==> src/rtl/interval_sequencer.sv <==
// Multi-interval countdown controller: runs NUM_SLOTS programmed minute durations back to back,
// with a short chirp between intervals and a continuous alarm once the last one expires.
module interval_sequencer #(
  parameter int CLK_HZ     = 50000000,
  parameter int NUM_SLOTS  = 4,
  parameter int CHIRP_SECS = 2
) (
  input  logic       CLK,
  input  logic       RESET,
  input  logic       s_up,
  input  logic       s_dn,
  input  logic       s_next,
  input  logic       s_start_stop,
  input  logic       s_cancel,
  output logic [3:0] secs,
  output logic [3:0] ten_secs,
  output logic [3:0] mins,
  output logic [3:0] slot_idx,
  output logic       running,
  output logic       chirp,
  output logic       alarm_on
);

  localparam int PW    = (CLK_HZ > 1) ? $clog2(CLK_HZ) : 1;
  localparam int IDX_W = $clog2(NUM_SLOTS);

  localparam logic [PW-1:0]    PRESCALE_MAX = PW'(CLK_HZ - 1);
  localparam logic [IDX_W-1:0] LAST_SLOT    = IDX_W'(NUM_SLOTS - 1);
  localparam logic [3:0]       CHIRP_LAST   = 4'(CHIRP_SECS - 1);

  localparam logic [2:0] ST_SETTING = 3'd0;
  localparam logic [2:0] ST_RUNNING = 3'd1;
  localparam logic [2:0] ST_PAUSED  = 3'd2;
  localparam logic [2:0] ST_CHIRP   = 3'd3;
  localparam logic [2:0] ST_DONE    = 3'd4;

  logic [2:0]       state_q, state_d;
  logic [PW-1:0]    prescale_q, prescale_d;
  logic [3:0]       chirp_cnt_q, chirp_cnt_d;
  logic [IDX_W-1:0] idx_q, idx_d;
  logic [3:0]       mins_q, mins_d;
  logic [3:0]       ten_q, ten_d;
  logic [3:0]       secs_q, secs_d;
  logic             running_q, running_d;
  logic             chirp_q, chirp_d;
  logic             alarm_q, alarm_d;
  logic [3:0]       slots_q [NUM_SLOTS];
  logic [3:0]       slots_d [NUM_SLOTS];

  logic tick;
  logic at_zero;
  logic go_setting;

  assign tick    = (prescale_q == PRESCALE_MAX);
  assign at_zero = (mins_q == 4'd0) && (ten_q == 4'd0) && (secs_q == 4'd0);

  always_comb begin
    state_d     = state_q;
    prescale_d  = prescale_q;
    chirp_cnt_d = chirp_cnt_q;
    idx_d       = idx_q;
    mins_d      = mins_q;
    ten_d       = ten_q;
    secs_d      = secs_q;
    slots_d     = slots_q;
    go_setting  = 1'b0;

    case (state_q)
      ST_SETTING: begin
        if (s_cancel) begin
          go_setting = 1'b1;
        end else if (s_start_stop) begin
          state_d    = ST_RUNNING;
          idx_d      = '0;
          mins_d     = slots_q[0];
          ten_d      = 4'd0;
          secs_d     = 4'd0;
          prescale_d = '0;
        end else begin
          // Simultaneous up and down cancel each other out.
          if (s_up && !s_dn) begin
            slots_d[idx_q] = (slots_q[idx_q] == 4'd9) ? 4'd1 : slots_q[idx_q] + 4'd1;
          end else if (s_dn && !s_up) begin
            slots_d[idx_q] = (slots_q[idx_q] == 4'd1) ? 4'd9 : slots_q[idx_q] - 4'd1;
          end
          if (s_next) begin
            idx_d = (idx_q == LAST_SLOT) ? '0 : idx_q + 1'b1;
          end
          mins_d = slots_d[idx_d];
          ten_d  = 4'd0;
          secs_d = 4'd0;
        end
      end

      ST_RUNNING: begin
        if (s_cancel) begin
          go_setting = 1'b1;
        end else if (s_start_stop) begin
          state_d = ST_PAUSED;
        end else if (at_zero) begin
          prescale_d  = '0;
          chirp_cnt_d = 4'd0;
          state_d     = (idx_q == LAST_SLOT) ? ST_DONE : ST_CHIRP;
        end else if (tick) begin
          prescale_d = '0;
          if (secs_q != 4'd0) begin
            secs_d = secs_q - 4'd1;
          end else begin
            secs_d = 4'd9;
            if (ten_q != 4'd0) begin
              ten_d = ten_q - 4'd1;
            end else begin
              ten_d  = 4'd5;
              mins_d = mins_q - 4'd1;
            end
          end
        end else begin
          prescale_d = prescale_q + 1'b1;
        end
      end

      ST_PAUSED: begin
        if (s_cancel) begin
          go_setting = 1'b1;
        end else if (s_start_stop) begin
          state_d = ST_RUNNING;
        end
      end

      ST_CHIRP: begin
        if (s_cancel) begin
          go_setting = 1'b1;
        end else if (tick) begin
          prescale_d = '0;
          if (chirp_cnt_q == CHIRP_LAST) begin
            chirp_cnt_d = 4'd0;
            state_d     = ST_RUNNING;
            idx_d       = idx_q + 1'b1;
            mins_d      = slots_q[idx_q + 1'b1];
            ten_d       = 4'd0;
            secs_d      = 4'd0;
          end else begin
            chirp_cnt_d = chirp_cnt_q + 4'd1;
          end
        end else begin
          prescale_d = prescale_q + 1'b1;
        end
      end

      ST_DONE: begin
        if (s_cancel) begin
          go_setting = 1'b1;
        end
      end

      default: begin
        go_setting = 1'b1;
      end
    endcase

    // Every return to SETTING lands on slot 0 with its stored duration shown.
    if (go_setting) begin
      state_d     = ST_SETTING;
      idx_d       = '0;
      mins_d      = slots_q[0];
      ten_d       = 4'd0;
      secs_d      = 4'd0;
      prescale_d  = '0;
      chirp_cnt_d = 4'd0;
    end

    running_d = (state_d == ST_RUNNING) || (state_d == ST_CHIRP);
    chirp_d   = (state_d == ST_CHIRP);
    alarm_d   = (state_d == ST_DONE);
  end

  always_ff @(posedge CLK) begin
    if (RESET) begin
      state_q     <= ST_SETTING;
      prescale_q  <= '0;
      chirp_cnt_q <= 4'd0;
      idx_q       <= '0;
      mins_q      <= 4'd1;
      ten_q       <= 4'd0;
      secs_q      <= 4'd0;
      running_q   <= 1'b0;
      chirp_q     <= 1'b0;
      alarm_q     <= 1'b0;
      for (int i = 0; i < NUM_SLOTS; i++) begin
        slots_q[i] <= 4'd1;
      end
    end else begin
      state_q     <= state_d;
      prescale_q  <= prescale_d;
      chirp_cnt_q <= chirp_cnt_d;
      idx_q       <= idx_d;
      mins_q      <= mins_d;
      ten_q       <= ten_d;
      secs_q      <= secs_d;
      running_q   <= running_d;
      chirp_q     <= chirp_d;
      alarm_q     <= alarm_d;
      slots_q     <= slots_d;
    end
  end

  assign secs     = secs_q;
  assign ten_secs = ten_q;
  assign mins     = mins_q;
  assign slot_idx = {{(4 - IDX_W){1'b0}}, idx_q};
  assign running  = running_q;
  assign chirp    = chirp_q;
  assign alarm_on = alarm_q;

endmodule

==> config.mk <==
export PLATFORM = ihp-sg13g2
export DESIGN_NAME = interval_sequencer
export DESIGN_NICKNAME = d
export VERILOG_FILES = /design/src/rtl/interval_sequencer.sv
export SDC_FILE = /design/constraint.sdc
export NUM_CORES = 1
export LEC_CHECK = 0
export ABC_AREA = 1
export BUFFER_PORTS_ARGS = -buffer_cell sg13g2_buf_2
export CAP_MARGIN = 10
export CELL_PAD_IN_SITES_DETAIL_PLACEMENT = 1
export CELL_PAD_IN_SITES_GLOBAL_PLACEMENT = 2
export CORE_ASPECT_RATIO = 0.6
export CORE_MARGIN = 24
export CORE_UTILIZATION = 30
export DETAILED_ROUTE_END_ITERATION = 16
export PLACE_DENSITY_LB_ADDON = 0.1
export SYNTH_ARGS = -nofsm -noshare
export SYNTH_HDL_FRONTEND = slang
export SYNTH_SLANG_ARGS = --single-unit
==> constraint.sdc <==
create_clock -name CLK -period 2.7 [get_ports CLK]
set_input_delay 0.54 -clock CLK [delete_from_list [all_inputs] [get_ports CLK]]
set_output_delay 0.54 -clock CLK [all_outputs]
set_load 0.1 [all_outputs]
Yosys cells after proc, flatten, opt, wreduce, memory -nomap -nowiden
Cells that the tools add are included. W data, S select, Z words.

Reductions and logical operators: 28. Add/sub/neg operators: 8. Bitwise operators: 5. Equal/unequal tests: 33. Magnitude comparators: 4. Mux-type cells: 89.

Operators with widths (count): $mux W26 (7); $mux W4 (42); $mux W16 (5); $pmux W26 S3 (1); $pmux W4 S3 (3); $bwmux W16 (2); $mux W3 (10); $ne A3 B3 Y1 const B (10); $add A26 B1 Y26 const B (1); $eq A26 B26 Y1 const B (1); $bmux W4 S2 (3); $ne A2 B2 Y1 const B (11); $mux W2 (10); $sub A4 B1 Y4 const B (4); $logic_not A4 Y1 (3); $reduce_and A6 Y1 (2); $reduce_bool A4 Y1 (3); $reduce_and A11 Y1 (1); $reduce_and A10 Y1 (1); $eq A3 B2 Y1 const B (3); $ge A3 B3 Y1 const B (3); $not A2 Y3 (3); $pmux W3 S3 (1); $reduce_and A9 Y1 (1); 23 further kinds (36).

Logic and storage cells: 181. Register bits: 66. Input bits: 7. Output and inout port bits: 19.

Longest topological paths before layout
Gate-level depths: netlist of the first run.

Depth after elaboration: 19. Gate-level depth with buffers: 18. Mapped depth without buffers: 17.

Least setup slack after synthesis of the first run
Ideal clock, no wire load.

Path type: register to register. Start point: register idx_q[1]. End point: register mins_q[0], in the netlist mins[0]. Period minus slack after synthesis: 1873 ps. Data required time: 2583 ps. Data arrival time: 1756 ps. Setup time: 117 ps. Setup slack: 827 ps. Path buffers: 1. Stages on the path, launching flop included: 18. Cell sequence: dfrbpq_1 buf_4 inv_2 nand2_1 nor2_1 a21oi_1 nand2_2 nor2b_1 nand2_1 nand2_1 o21ai_1 nand3_1 nand3_1 nand3_1 nand2_1 nand2_1 nand2_1 nand2_1.

Cells in the longest elaborated chain, start to end: 19. Elaborated cells on any way between the ends: 44. Classes of those cells: 3 x add/sub; 2 x order compare; 3 x eq/ne; 32 x mux; 3 x bitwise; 1 x reduce/logical.

Ends and longest elaborated chain: start, declared (RTL line 40) `logic [IDX_W-1:0] idx_q, idx_d;`; start signal, assigned (RTL line 196) `idx_q <= idx_d;`; $not A2 Y3 (RTL line 82, 84); $bmux W4 S2 (RTL line 82, 84); $mux W4 (implied by the code) (2 in series) (RTL line 82, 84); $sub A4 B1 Y4 or $eq A4 B1 Y1 (tied branches) (RTL line 84) `slots_d[idx_q] = (slots_q[idx_q] == 4'd1) ? 4'd9 : slots_q[idx_q] - 4'd1;`; $mux W4 (RTL line 84); $bwmux W16 (RTL line 84); $mux W16 (RTL line 83) `end else if (s_dn && !s_up) begin`; $mux W16 (RTL line 81) `if (s_up && !s_dn) begin`; $mux W16 (RTL line 72) `end else if (s_start_stop) begin`; $mux W16 (RTL line 70) `if (s_cancel) begin`; $mux W16 (RTL line 68) `case (state_q)`; $bmux W4 S2 (RTL line 89) `mins_d = slots_d[idx_d];`; $mux W4 (implied by the code) (2 in series) (RTL line 89); $mux W4 (RTL line 72); $mux W4 (RTL line 70); $pmux W4 S3 (*) (RTL line 68); $mux W4 (*) (RTL line 162) `if (go_setting) begin`; end signal, assigned (RTL line 197) `mins_q <= mins_d;`; end, declared (RTL line 41) `logic [3:0] mins_q, mins_d;`.

Mark *: on every way between the ends. The rest lies on a longest branch, timed or not. The select of a mux whose other input is x is not followed. A chain may end at the register's enable or synchronous reset.

Worst setup path in the final report of the first run
Start point: register idx_q[0]. End point: register mins_q[1], in the netlist mins[1].

The elaborated chain is that of the path after synthesis.

==> qor.yml, run 1 <==
drt:
  drc: 0
  via_per_inst: 5.99
  drt_iter0_drc: 187
  ant_nets: 0
  vias: 4544
  wl_um: 21200
  firstDrtPassIters: 4
  post_drt_wl_per_cell_um: 28.0
setup_path:
  path_cells: "buf_1 -> inv_2 -> nand3_1 -> nand2_1 -> nor2_1 -> nor2_1 -> nor2b_1 -> nand2_1 -> a21oi_1 -> nor2_1 -> nand2_1 -> nand3_1 -> nand3_1 -> nand2_1 -> a21oi_1"
  cp.required_ns: 2.86
  crit_type: "reg2reg"
  cp_data_arrival_time_ns: 2.31
  crit_path_max_fanout: 7
  slowest_delay_ns: 0.24
  worst_setup_path_start_kind: "flip-flop"
  critical-path-slowest-cell: "nor2_1"
  crit_path_frequent_cell: "nand2_1"
  endpoint_kind: "flip-flop"
yosys:
  synthXorXnorAreaFrac: 0.0127
  synth-compound-area-share: 0.221
  syn_area_per_cell_um2: 12.4
  synth-simple-area-share: 0.288
  synth_comb_area_leader: "simple AND/OR/NAND/NOR gates"
  synthCells: 649
  yosysUniqueCellTypes: 31
  yosys_warnings: 1
  synth_area_um2: 8030
  synthMuxAreaShare: 0
  seq_area_frac_synth: 0.391
  ys_seq_elements: 64
floorplan:
  die_h_um: 175
  placementRows: 32
  dieArea_um2: 45300
  initial_core_util: 0.315
  taps: 0
  die_x_um: 259
  io_pins: 26
  coreArea_um2: 25500
final_layout:
  drive_gt1_frac: 0.0818
  fin_cells: 758
  utilization: 0.371
  syn_to_final_growth_pct: 17.8
  nets: 767
  antenna_cells: 0
  design_area_um2: 9450
grt:
  grt-ovfl-total: 0
  grt_max_degree: 17
  grt_pass1_wl_um: 33300
  grt_pass1_vias: 5001
  grt_use_total: 0.0641
  antenna_found_initial: 0
pwr:
  p_clk_frac: 0.437
  power_leakage_nw: 969
  internal_power_mw: 2.27
  power_frac_comb: 0.102
  switching_power_mw: 0.611
  p_total_mw: 2.88
  vdd_ir_drop_max_uv: 7800
  seqPwrFrac: 0.462
  p_per_area_nw_per_um2: 304
  p_sw_frac: 0.212
clocking:
  numCtsBuffers: 17
  htreeDepth: 4
  cts.sinks: 64
  insertion_delay_ns: 0.29
  cts_tree: "built"
  cts_buffer_depth: 2
  postCtsHoldBufs: 0
  path_clk_slew_ns: 0.03
  post_cts_resized: 0
  clock-root-buffer: "buf_8"
  post-cts-setup-buffers: 0
timing:
  timing_hold_violations_final: 0
  clock.fmax_mhz: 464
  skew_ns: 0.00567
  period_needed_ns: 2.15
  finalWorstSetupSlack_ns: 0.547
  maxSlewHeadroom: 0.820
  fanout_violations: 1
  hold_ws_ns: 0.282
  grt_setup_unrepaired: "no"
  tightest_slew_ns: 0.452
  finalSetupViolations: 0
  fin_crit_sh: 0.797
  slew_violations: 0
  setup-tns-final_ns: 0
status:
  status: "finished with violations"
  violations: "fanout limit"
flow_run:
  drv_cap: 0
placed_design:
  gp_congestion: 0.473
  place_ws_ns: 0.554
  placed_area_um2: 8710
  placed_cells: 741
  dpl.hpwl_um: 17400
  port_buffers: 23
worst_hold_path:
  hold_path.class: "reg2reg"
critical path: cells and delay by family (launching register included):
| kind | cells | cell delay (ns) |
|---|---|---|
| and+or+nand+nor | 11 | 1.32 |
| buffers and inverters | 2 | 0.27 |
| DFF | 1 | 0.22 |
| AOI/OAI and AO/OA | 2 | 0.20 |
cell usage in the layout (no fill, tap or decap), types with 2 or more instances in the layout:
| master | instances |
|---|---|
| tiehi | 64 |
| nand2_1 | 88 |
| xnor2_1 | 5 |
| buf_1 | 27 |
| and2_1 | 7 |
| nor4_1 | 9 |
| nand2_2 | 3 |
| a221oi_1 | 3 |
| nand2b_1 | 7 |
| nand4_1 | 7 |
| nor3_2 | 3 |
| nand3_1 | 46 |
| nor3_1 | 17 |
| a21o_1 | 3 |
| nor2_1 | 71 |
| nand3b_1 | 3 |
| a21oi_1 | 103 |
| dfrbpq_1 | 64 |
| tielo | 2 |
| buf_2 | 24 |
| nor2b_1 | 8 |
| buf_16 | 16 |
| nor2_2 | 5 |
| inv_2 | 7 |
| o21ai_1 | 68 |
| xor2_1 | 2 |
| inv_1 | 79 |
| a22oi_1 | 13 |
worst paths after layout:
path	from	endpoint	slack, ns	cells past startpoint
setup / recovery	idx_q[0]$_SDFFE_PP0P_	mins[1]$_SDFFE_PP0P_	0.55	15
hold reg to reg	ten_secs[3]$_SDFFE_PP0P_	ten_secs[3]$_SDFFE_PP0P_	0.28	2
hold / removal	ten_secs[3]$_SDFFE_PP0P_	ten_secs[3]$_SDFFE_PP0P_	0.28	2
setup reg to reg	idx_q[0]$_SDFFE_PP0P_	mins[1]$_SDFFE_PP0P_	0.55	15
logic make-up (layout without fill, tap and decap cells):
family,after synthesis,count (layout)
xor gates and xnor gates,7,7
buffers and inverters,110,155
other,2,66
and+or+nand+nor,276,276
AOI/OAI and AO/OA,190,190
DFF,64,64
sequential cells by signal, summed over array words and instances (netlist names):
name	cells
running	1
chirp_cnt_q	4
secs	4
mins	4
alarm_on	1
slots_q	16
state_q	1
prescale_q	26
ten_secs	4
chirp	1
idx_q	2
per-layer routing:
metal / track usage / wire, µm
Metal4: 0 / 139
Metal2: 0.122 / 9040
Metal5: 0 / 0
Metal3: 0.133 / 12000
cell usage after synthesis, drive strengths merged:
cell | number | share of area
a221oi | 3 | 0.0054
xnor2 | 5 | 0.0090
and2 | 7 | 0.0079
nand3 | 46 | 0.052
tielo | 1 | 0.00090
nor2 | 76 | 0.071
buf | 23 | 0.025
nor3 | 20 | 0.025
a22oi | 13 | 0.018
nand3b | 3 | 0.0047
nor2b | 8 | 0.0090
dfrbpq | 64 | 0.39
tiehi | 1 | 0.00090
a21oi | 103 | 0.12
inv | 87 | 0.061
nand2b | 8 | 0.0097
xor2 | 2 | 0.0036
nand4 | 7 | 0.0095
a21o | 3 | 0.0047
nand2 | 91 | 0.084
nor4 | 10 | 0.015
o21ai | 68 | 0.077
final cells by class:
type	instances	area [µm²]
inverter	87	492
tie	66	479
timing repair buffer	51	414
multi-input combinational	473	4190
fill	1915	16000
clock buffer	17	749
sequential	64	3140
power by group through the flow:
stage	Clock [mW]	Sequential (mW)	Combinational [mW]
2_1_floorplan	0	1.36	0.179
4_1_cts	1.28	1.33	0.289
3_3_place_gp	0	1.34	0.286
6_report	1.26	1.33	0.292
5_1_grt	1.33	1.33	0.326
3_5_place_dp	0	1.34	0.288
Power figures use the tool's default switching activity.
==> inputs of run 2 (changes only) <==
- clock period: 2.7 -> 2.2 ns (I/O delays scaled with it)
==> run 2 against run 1 <==
- the flow still finishes with violations (fanout limit)
- count of clock-buffer cells in the layout is the same
- register-to-register slack worse by 0.32 ns
- total power rose by 23%
- sequential share of layout area decreased by 0.79 points
- clock power is 21% higher
- routed wire length grew 5.1%
- via count up 1.5%
- critical path type unchanged
- largest power group unchanged
==> qor.yml, run 2 (synthesized netlist as in run 1, its figures left out) <==
setup_path:
  worst_setup_path_start_kind: "flip-flop"
  regToRegSetupSlack_ns: 0.23
  cpLargestDelayFamily: "simple AND/OR/NAND/NOR gates"
  path_cells: "inv_2 -> nor2_1 -> inv_1 -> buf_1 -> nor2_1 -> inv_1 -> buf_1 -> a21oi_1 -> nand2_1 -> nand3_1 -> nand3_1 -> nand3_1 -> nand2_1 -> nand2_1 -> nand2_1 -> nand2_1"
  endpoint_kind: "flip-flop"
  critical-path-slowest-cell: "nor2_1"
  worst-r2r-cell-count: 16
  worst-path-buf-inv: 5
  slowest_delay_ns: 0.31
  reg2reg_to: "mins[0]$_SDFFE_PP1P_"
  worstReg2RegStart: "idx_q[1]$_SDFFE_PP0P_"
  crit_type: "reg2reg"
  crit_path_frequent_cell: "nand2_1"
  cp_data_arrival_time_ns: 2.14
  crit_path_max_fanout: 7
  cp.required_ns: 2.38
placed_design:
  placed_area_um2: 8870
  dpl.hpwl_um: 18200
  place_ws_ns: 0.191
  placed_cells: 763
  port_buffers: 23
  gp_congestion: 0.472
clocking:
  path_clk_slew_ns: 0.03
  insertion_delay_ns: 0.30
  cts.sinks: 64
  cts_tree: "built"
  cts_buffer_depth: 2
  numCtsBuffers: 17
  postCtsHoldBufs: 0
  htreeDepth: 4
  clock-root-buffer: "buf_8"
timing:
  fanout_violations: 1
  timing_hold_violations_final: 0
  period_needed_ns: 1.97
  finalSetupViolations: 0
  clock.fmax_mhz: 508
  grt_setup_unrepaired: "no"
  setup-tns-final_ns: 0
  slew_violations: 0
  fin_crit_sh: 0.895
  tightest_slew_ns: 0.378
  hold_ws_ns: 0.278
  skew_ns: 0.00849
  finalWorstSetupSlack_ns: 0.232
  maxSlewHeadroom: 0.849
floorplan:
  die_h_um: 175
  coreArea_um2: 25500
  die_x_um: 259
  dieArea_um2: 45300
  taps: 0
  placementRows: 32
  initial_core_util: 0.315
  io_pins: 26
final_layout:
  largest_register: "prescale_q"
  largest_reg_flops: 26
  reg_top3: "prescale_q: 26 flops, slots_q: 16 flops"
  regArea_um2: 3140
  syn_to_final_growth_pct: 20.6
  drive_gt1_frac: 0.0879
  n_fill_cell: 1936
  multi_input_area_um2: 4190
  layout_commonest_cell: "a21oi_1"
  antenna_cells: 0
  design_area_um2: 9690
  fin_cells: 785
  utilization: 0.380
  final_cell_mix: "a21oi_1 (103), nand2_1 (88), inv_1 (79)"
  nets: 794
pwr:
  power_leakage_nw: 950
  p_total_mw: 3.54
  p_per_area_nw_per_um2: 365
  vdd_ir_drop_max_uv: 3540
flow_run:
  drv_cap: 0
status:
  status: "finished with violations"
  violations: "fanout limit"
grt:
  grt_pass1_wl_um: 34600
  use_metal4: 0
  grt.busiest_layer: "Metal3"
  metal2_usage: 0.131
  antenna_found_initial: 0
  grt_max_degree: 17
  grt-ovfl-total: 0
  grt_pass1_vias: 5115
  grt_use_total: 0.0675
  grt_util_metal3: 0.137
drt:
  ant_nets: 0
  wl_metal3_um: 12500
  wl_um: 22300
  vias: 4614
  firstDrtPassIters: 4
  wl_metal4_um: 194
  post_drt_wl_per_cell_um: 28.4
  drt_iter0_drc: 183
  wl_metal2_um: 9630
  via_per_inst: 5.88
  drc: 0
worst_hold_path:
  hold_path_end: "ten_secs[3]$_SDFFE_PP0P_"
  worstHoldStart: "ten_secs[3]$_SDFFE_PP0P_"
  hold_depth: 2
  hold_path.class: "reg2reg"
[run 2: layout make-up]
cell class | count | area share
Multi-Input combinational cell | 473 | 0.433
Tie cell | 66 | 0.0495
Inverter | 87 | 0.0508
Sequential cell | 64 | 0.324
Clock buffer | 17 | 0.0774
Timing Repair Buffer | 78 | 0.0661
[run 2: power by group]
| group | total [mW] | switching (mW) | internal [mW] |
|---|---|---|---|
| clock | 1.53 | 0.447 | 1.09 |
| combinational | 0.371 | 0.273 | 0.0974 |
| sequential | 1.63 | 0.0279 | 1.61 |
| total | 3.54 | 0.748 | 2.79 |
[run 2: what timing repair did]
item | 4_1_cts | 5_1_grt
resized for setup | 0 | 1
setup buffers | 0 | 5
endpoints found under the setup margin | 0 | 5
[run 2: how the worst max path moves through the flow]
stage	cells after the start	from	endpoint
floorplan	17	idx_q[1]$_SDFFE_PP0P_	mins[0]$_SDFFE_PP1P_
global placement	11	prescale_q[13]$_SDFFE_PP0P_	mins[2]$_SDFFE_PP0P_
detailed placement	11	prescale_q[3]$_SDFFE_PP0P_	prescale_q[22]$_SDFFE_PP0P_
CTS	10	prescale_q[2]$_SDFFE_PP0P_	prescale_q[23]$_SDFFE_PP0P_
global route	15	prescale_q[13]$_SDFFE_PP0P_	chirp_cnt_q[3]$_SDFFE_PP0P_
finish	16	idx_q[1]$_SDFFE_PP0P_	mins[0]$_SDFFE_PP1P_
[run 2: worst register-to-register path, stage delays in order, from the launching register on]
cell and delay, ns:
dfrbpq_1 0.26, inv_2 0.07, nor2_1 0.31, inv_1 0.12
buf_1 0.18, nor2_1 0.10, inv_1 0.11, buf_1 0.09
a21oi_1 0.09, nand2_1 0.09, nand3_1 0.06, nand3_1 0.10
nand3_1 0.06, nand2_1 0.07, nand2_1 0.04, nand2_1 0.05
nand2_1 0.04
[run 2: metal layers]
layer | up-vias | share of wire
Metal4 | 4 | 0.0087
Metal3 | 45 | 0.56
Metal1 | 2431 | -
Metal5 | - | 0.00040
Metal2 | 2134 | 0.43
==> inputs of run 3 (changes only) <==
- ABC_AREA: 1 -> unset
==> run 3 against run 2 <==
- the run still ends with fanout limit unresolved
- synthesized area is 3.4% higher
- sequential share of layout area is 0.24 points lower
- register-to-register slack hardly changed
- first-iteration DRC count is 26% lower
- routed wire length is 6.0% lower
- die area is 2.6% higher
- clock power hardly changed
- hold slack better by 0.016 ns
- total power is 3.4% lower
- non-clock buffer count is 5 higher
- critical path type unchanged
- critical endpoint unchanged
- largest cell class unchanged
==> qor.yml, run 3 <==
drt:
  wl_metal2_um: 8610
  vias: 4329
  drc: 0
  post_drt_wl_per_cell_um: 30.0
  firstDrtPassIters: 4
  ant_nets: 0
  wl_metal4_um: 111
  wl_um: 21000
  wl_metal3_um: 12200
  via_per_inst: 6.19
  drt_iter0_drc: 135
floorplan:
  taps: 0
  initial_core_util: 0.310
  dieArea_um2: 46500
  coreArea_um2: 26800
  die_h_um: 177
  die_x_um: 263
  io_pins: 26
  placementRows: 33
timing:
  finalSetupViolations: 0
  period_needed_ns: 1.97
  setup-tns-final_ns: 0
  grt_setup_unrepaired: "no"
  tightest_slew_ns: 0.466
  skew_ns: 0.00350
  clock.fmax_mhz: 508
  fin_crit_sh: 0.895
  fanout_violations: 1
  hold_ws_ns: 0.294
  slew_violations: 0
  maxSlewHeadroom: 0.814
  timing_hold_violations_final: 0
clocking:
  cts.sinks: 64
  post_cts_resized: 0
  insertion_delay_ns: 0.29
  post-cts-setup-buffers: 0
  cts_buffer_depth: 2
  cts_tree: "built"
  postCtsHoldBufs: 0
  path_clk_slew_ns: 0.03
  clock-root-buffer: "buf_8"
  numCtsBuffers: 17
  htreeDepth: 4
placed_design:
  gp_congestion: 0.490
  dpl.hpwl_um: 17300
  port_buffers: 23
grt:
  grt.busiest_layer: "Metal3"
  grt_use_total: 0.0621
  grt_pass1_wl_um: 32800
  grt_util_metal3: 0.129
  metal2_usage: 0.117
  antenna_found_initial: 0
  grt-ovfl-total: 0
  use_metal4: 0
  grt_pass1_vias: 4847
  grt_max_degree: 17
setup_path:
  crit_path_max_fanout: 8
  regToRegSetupSlack_ns: 0.23
  cp_data_arrival_time_ns: 2.14
  worst_setup_path_start_kind: "flip-flop"
  crit_type: "reg2reg"
  worstReg2RegStart: "idx_q[1]$_SDFFE_PP0P_"
  endpoint_kind: "flip-flop"
  cp.required_ns: 2.37
  reg2reg_to: "mins[0]$_SDFFE_PP1P_"
  worst-r2r-cell-count: 9
final_layout:
  final_cell_mix: "dfrbpq_1 (64), tiehi (64), nor2_1 (63)"
  nets: 708
  largest_reg_flops: 26
  drive_gt1_frac: 0.0815
  syn_to_final_growth_pct: 17.5
  antenna_cells: 0
  largest_register: "prescale_q"
  n_fill_cell: 1959
  reg_top3: "prescale_q: 26 flops, slots_q: 16 flops"
flow_run:
  drv_cap: 0
status:
  status: "finished with violations"
  violations: "fanout limit"
yosys:
  yosysUniqueCellTypes: 38
  yosys.area.top_type: "dfrbpq_1"
  ys.flop_type: "dfrbpq_1"
  synthCells: 585
  seq_area_frac_synth: 0.378
  synth_common_cells: "dfrbpq_1 (64), nor2_1 (63), a21oi_1 (60), nand2_1 (45), o21ai_1 (38)"
  ys_seq_elements: 64
  synthTopCellsByArea: "dfrbpq_1 (38%), a21oi_1 (6.6%), nor2_1 (5.5%)"
  synth.top_cell.area_share: 0.378
  synth_area_um2: 8300
  yosysMostFrequentCell: "dfrbpq_1"
  syn_area_per_cell_um2: 14.2
  yosys_warnings: 1
pwr:
  vdd_ir_drop_max_uv: 7440
  power_leakage_nw: 1040
  p_per_area_nw_per_um2: 350
worst_hold_path:
  worstHoldStart: "prescale_q[23]$_SDFFE_PP0P_"
  hold_path_end: "prescale_q[23]$_SDFFE_PP0P_"
  hold_depth: 2
  hold_path.class: "reg2reg"
run 3: cell types whose count changed after synthesis, moves of 19 or more:
cell,change
nand2_1,-43
buf_1,+19
a21oi_1,-43
nand3_1,-23
inv_1,-58
o21ai_1,-30
run 3: area by class of cell:
cell class                 instances  area [µm²]  area share
multi-input combinational        447        4620       0.473
sequential                        64        3140       0.321
clock buffer                      17         749      0.0768
timing repair buffer              83         655      0.0671
tie                               66         479      0.0491
inverter                          22         122      0.0125
run 3: how the worst max path moves through the flow:
| stage | start | to | slack (ns) | depth (start not counted) |
|---|---|---|---|---|
| after global placement | prescale_q[13]$_SDFFE_PP0P_ | mins[0]$_SDFFE_PP1P_ | 0.13 | 9 |
| after CTS | prescale_q[13]$_SDFFE_PP0P_ | mins[0]$_SDFFE_PP1P_ | 0.14 | 9 |
| final | idx_q[1]$_SDFFE_PP0P_ | mins[0]$_SDFFE_PP1P_ | 0.23 | 9 |
| after detailed placement | prescale_q[13]$_SDFFE_PP0P_ | mins[0]$_SDFFE_PP1P_ | 0.15 | 9 |
| after global routing | prescale_q[3]$_SDFFE_PP0P_ | mins[0]$_SDFFE_PP1P_ | 0.11 | 10 |
| after floorplan | idx_q[0]$_SDFFE_PP0P_ | mins[1]$_SDFFE_PP0P_ | 0.25 | 11 |
run 3: worst max-delay path, cell delays in order, from the launching register on:
cell and delay (ns):
dfrbpq_1 0.27, buf_2 0.21, buf_1 0.14, nor2b_1 0.28, buf_2 0.21, a22oi_1 0.08, o21ai_1 0.19, mux4_1 0.22
nor2_1 0.04, or4_1 0.20
run 3: kinds of logic after synthesis:
kind of cell	count (synthesis)	share of synthesized area
AOI/OAI and AO/OA	136	0.163
DFF	64	0.378
and+or+nand+nor	269	0.296
muxes	15	0.0496
other	2	0.00175
buffers and inverters	72	0.0647
xor gates and xnor gates	27	0.0472
run 3: layer usage:
metal | vias to the layer above | share of wire
Metal1 | 2266 | -
Metal2 | 2021 | 0.41
Metal3 | 36 | 0.58
Metal4 | 6 | 0.0053
Metal5 | - | 0.0035
run 3: per-stage QoR:
step | cells | power [mW] | worst slack (ns) | util | instance area, µm²
final | 699 | 3.42 | 0.231 | 0.365 | 9760
after global routing | 699 | 3.54 | 0.105 | 0.365 | 9760
after CTS | 697 | 3.45 | 0.142 | 0.364 | 9740
after detailed placement | 680 | 1.90 | 0.153 | 0.336 | 8990
after global placement | 680 | 1.90 | 0.134 | 0.336 | 8990
after floorplan | 649 | 1.82 | 0.254 | - | 8770
run 3: where the power goes:
part           internal [mW]  switching [mW]  total (mW)
Combinational         0.0890           0.201       0.290
Clock                   1.09           0.443        1.53
Sequential              1.59          0.0131        1.60
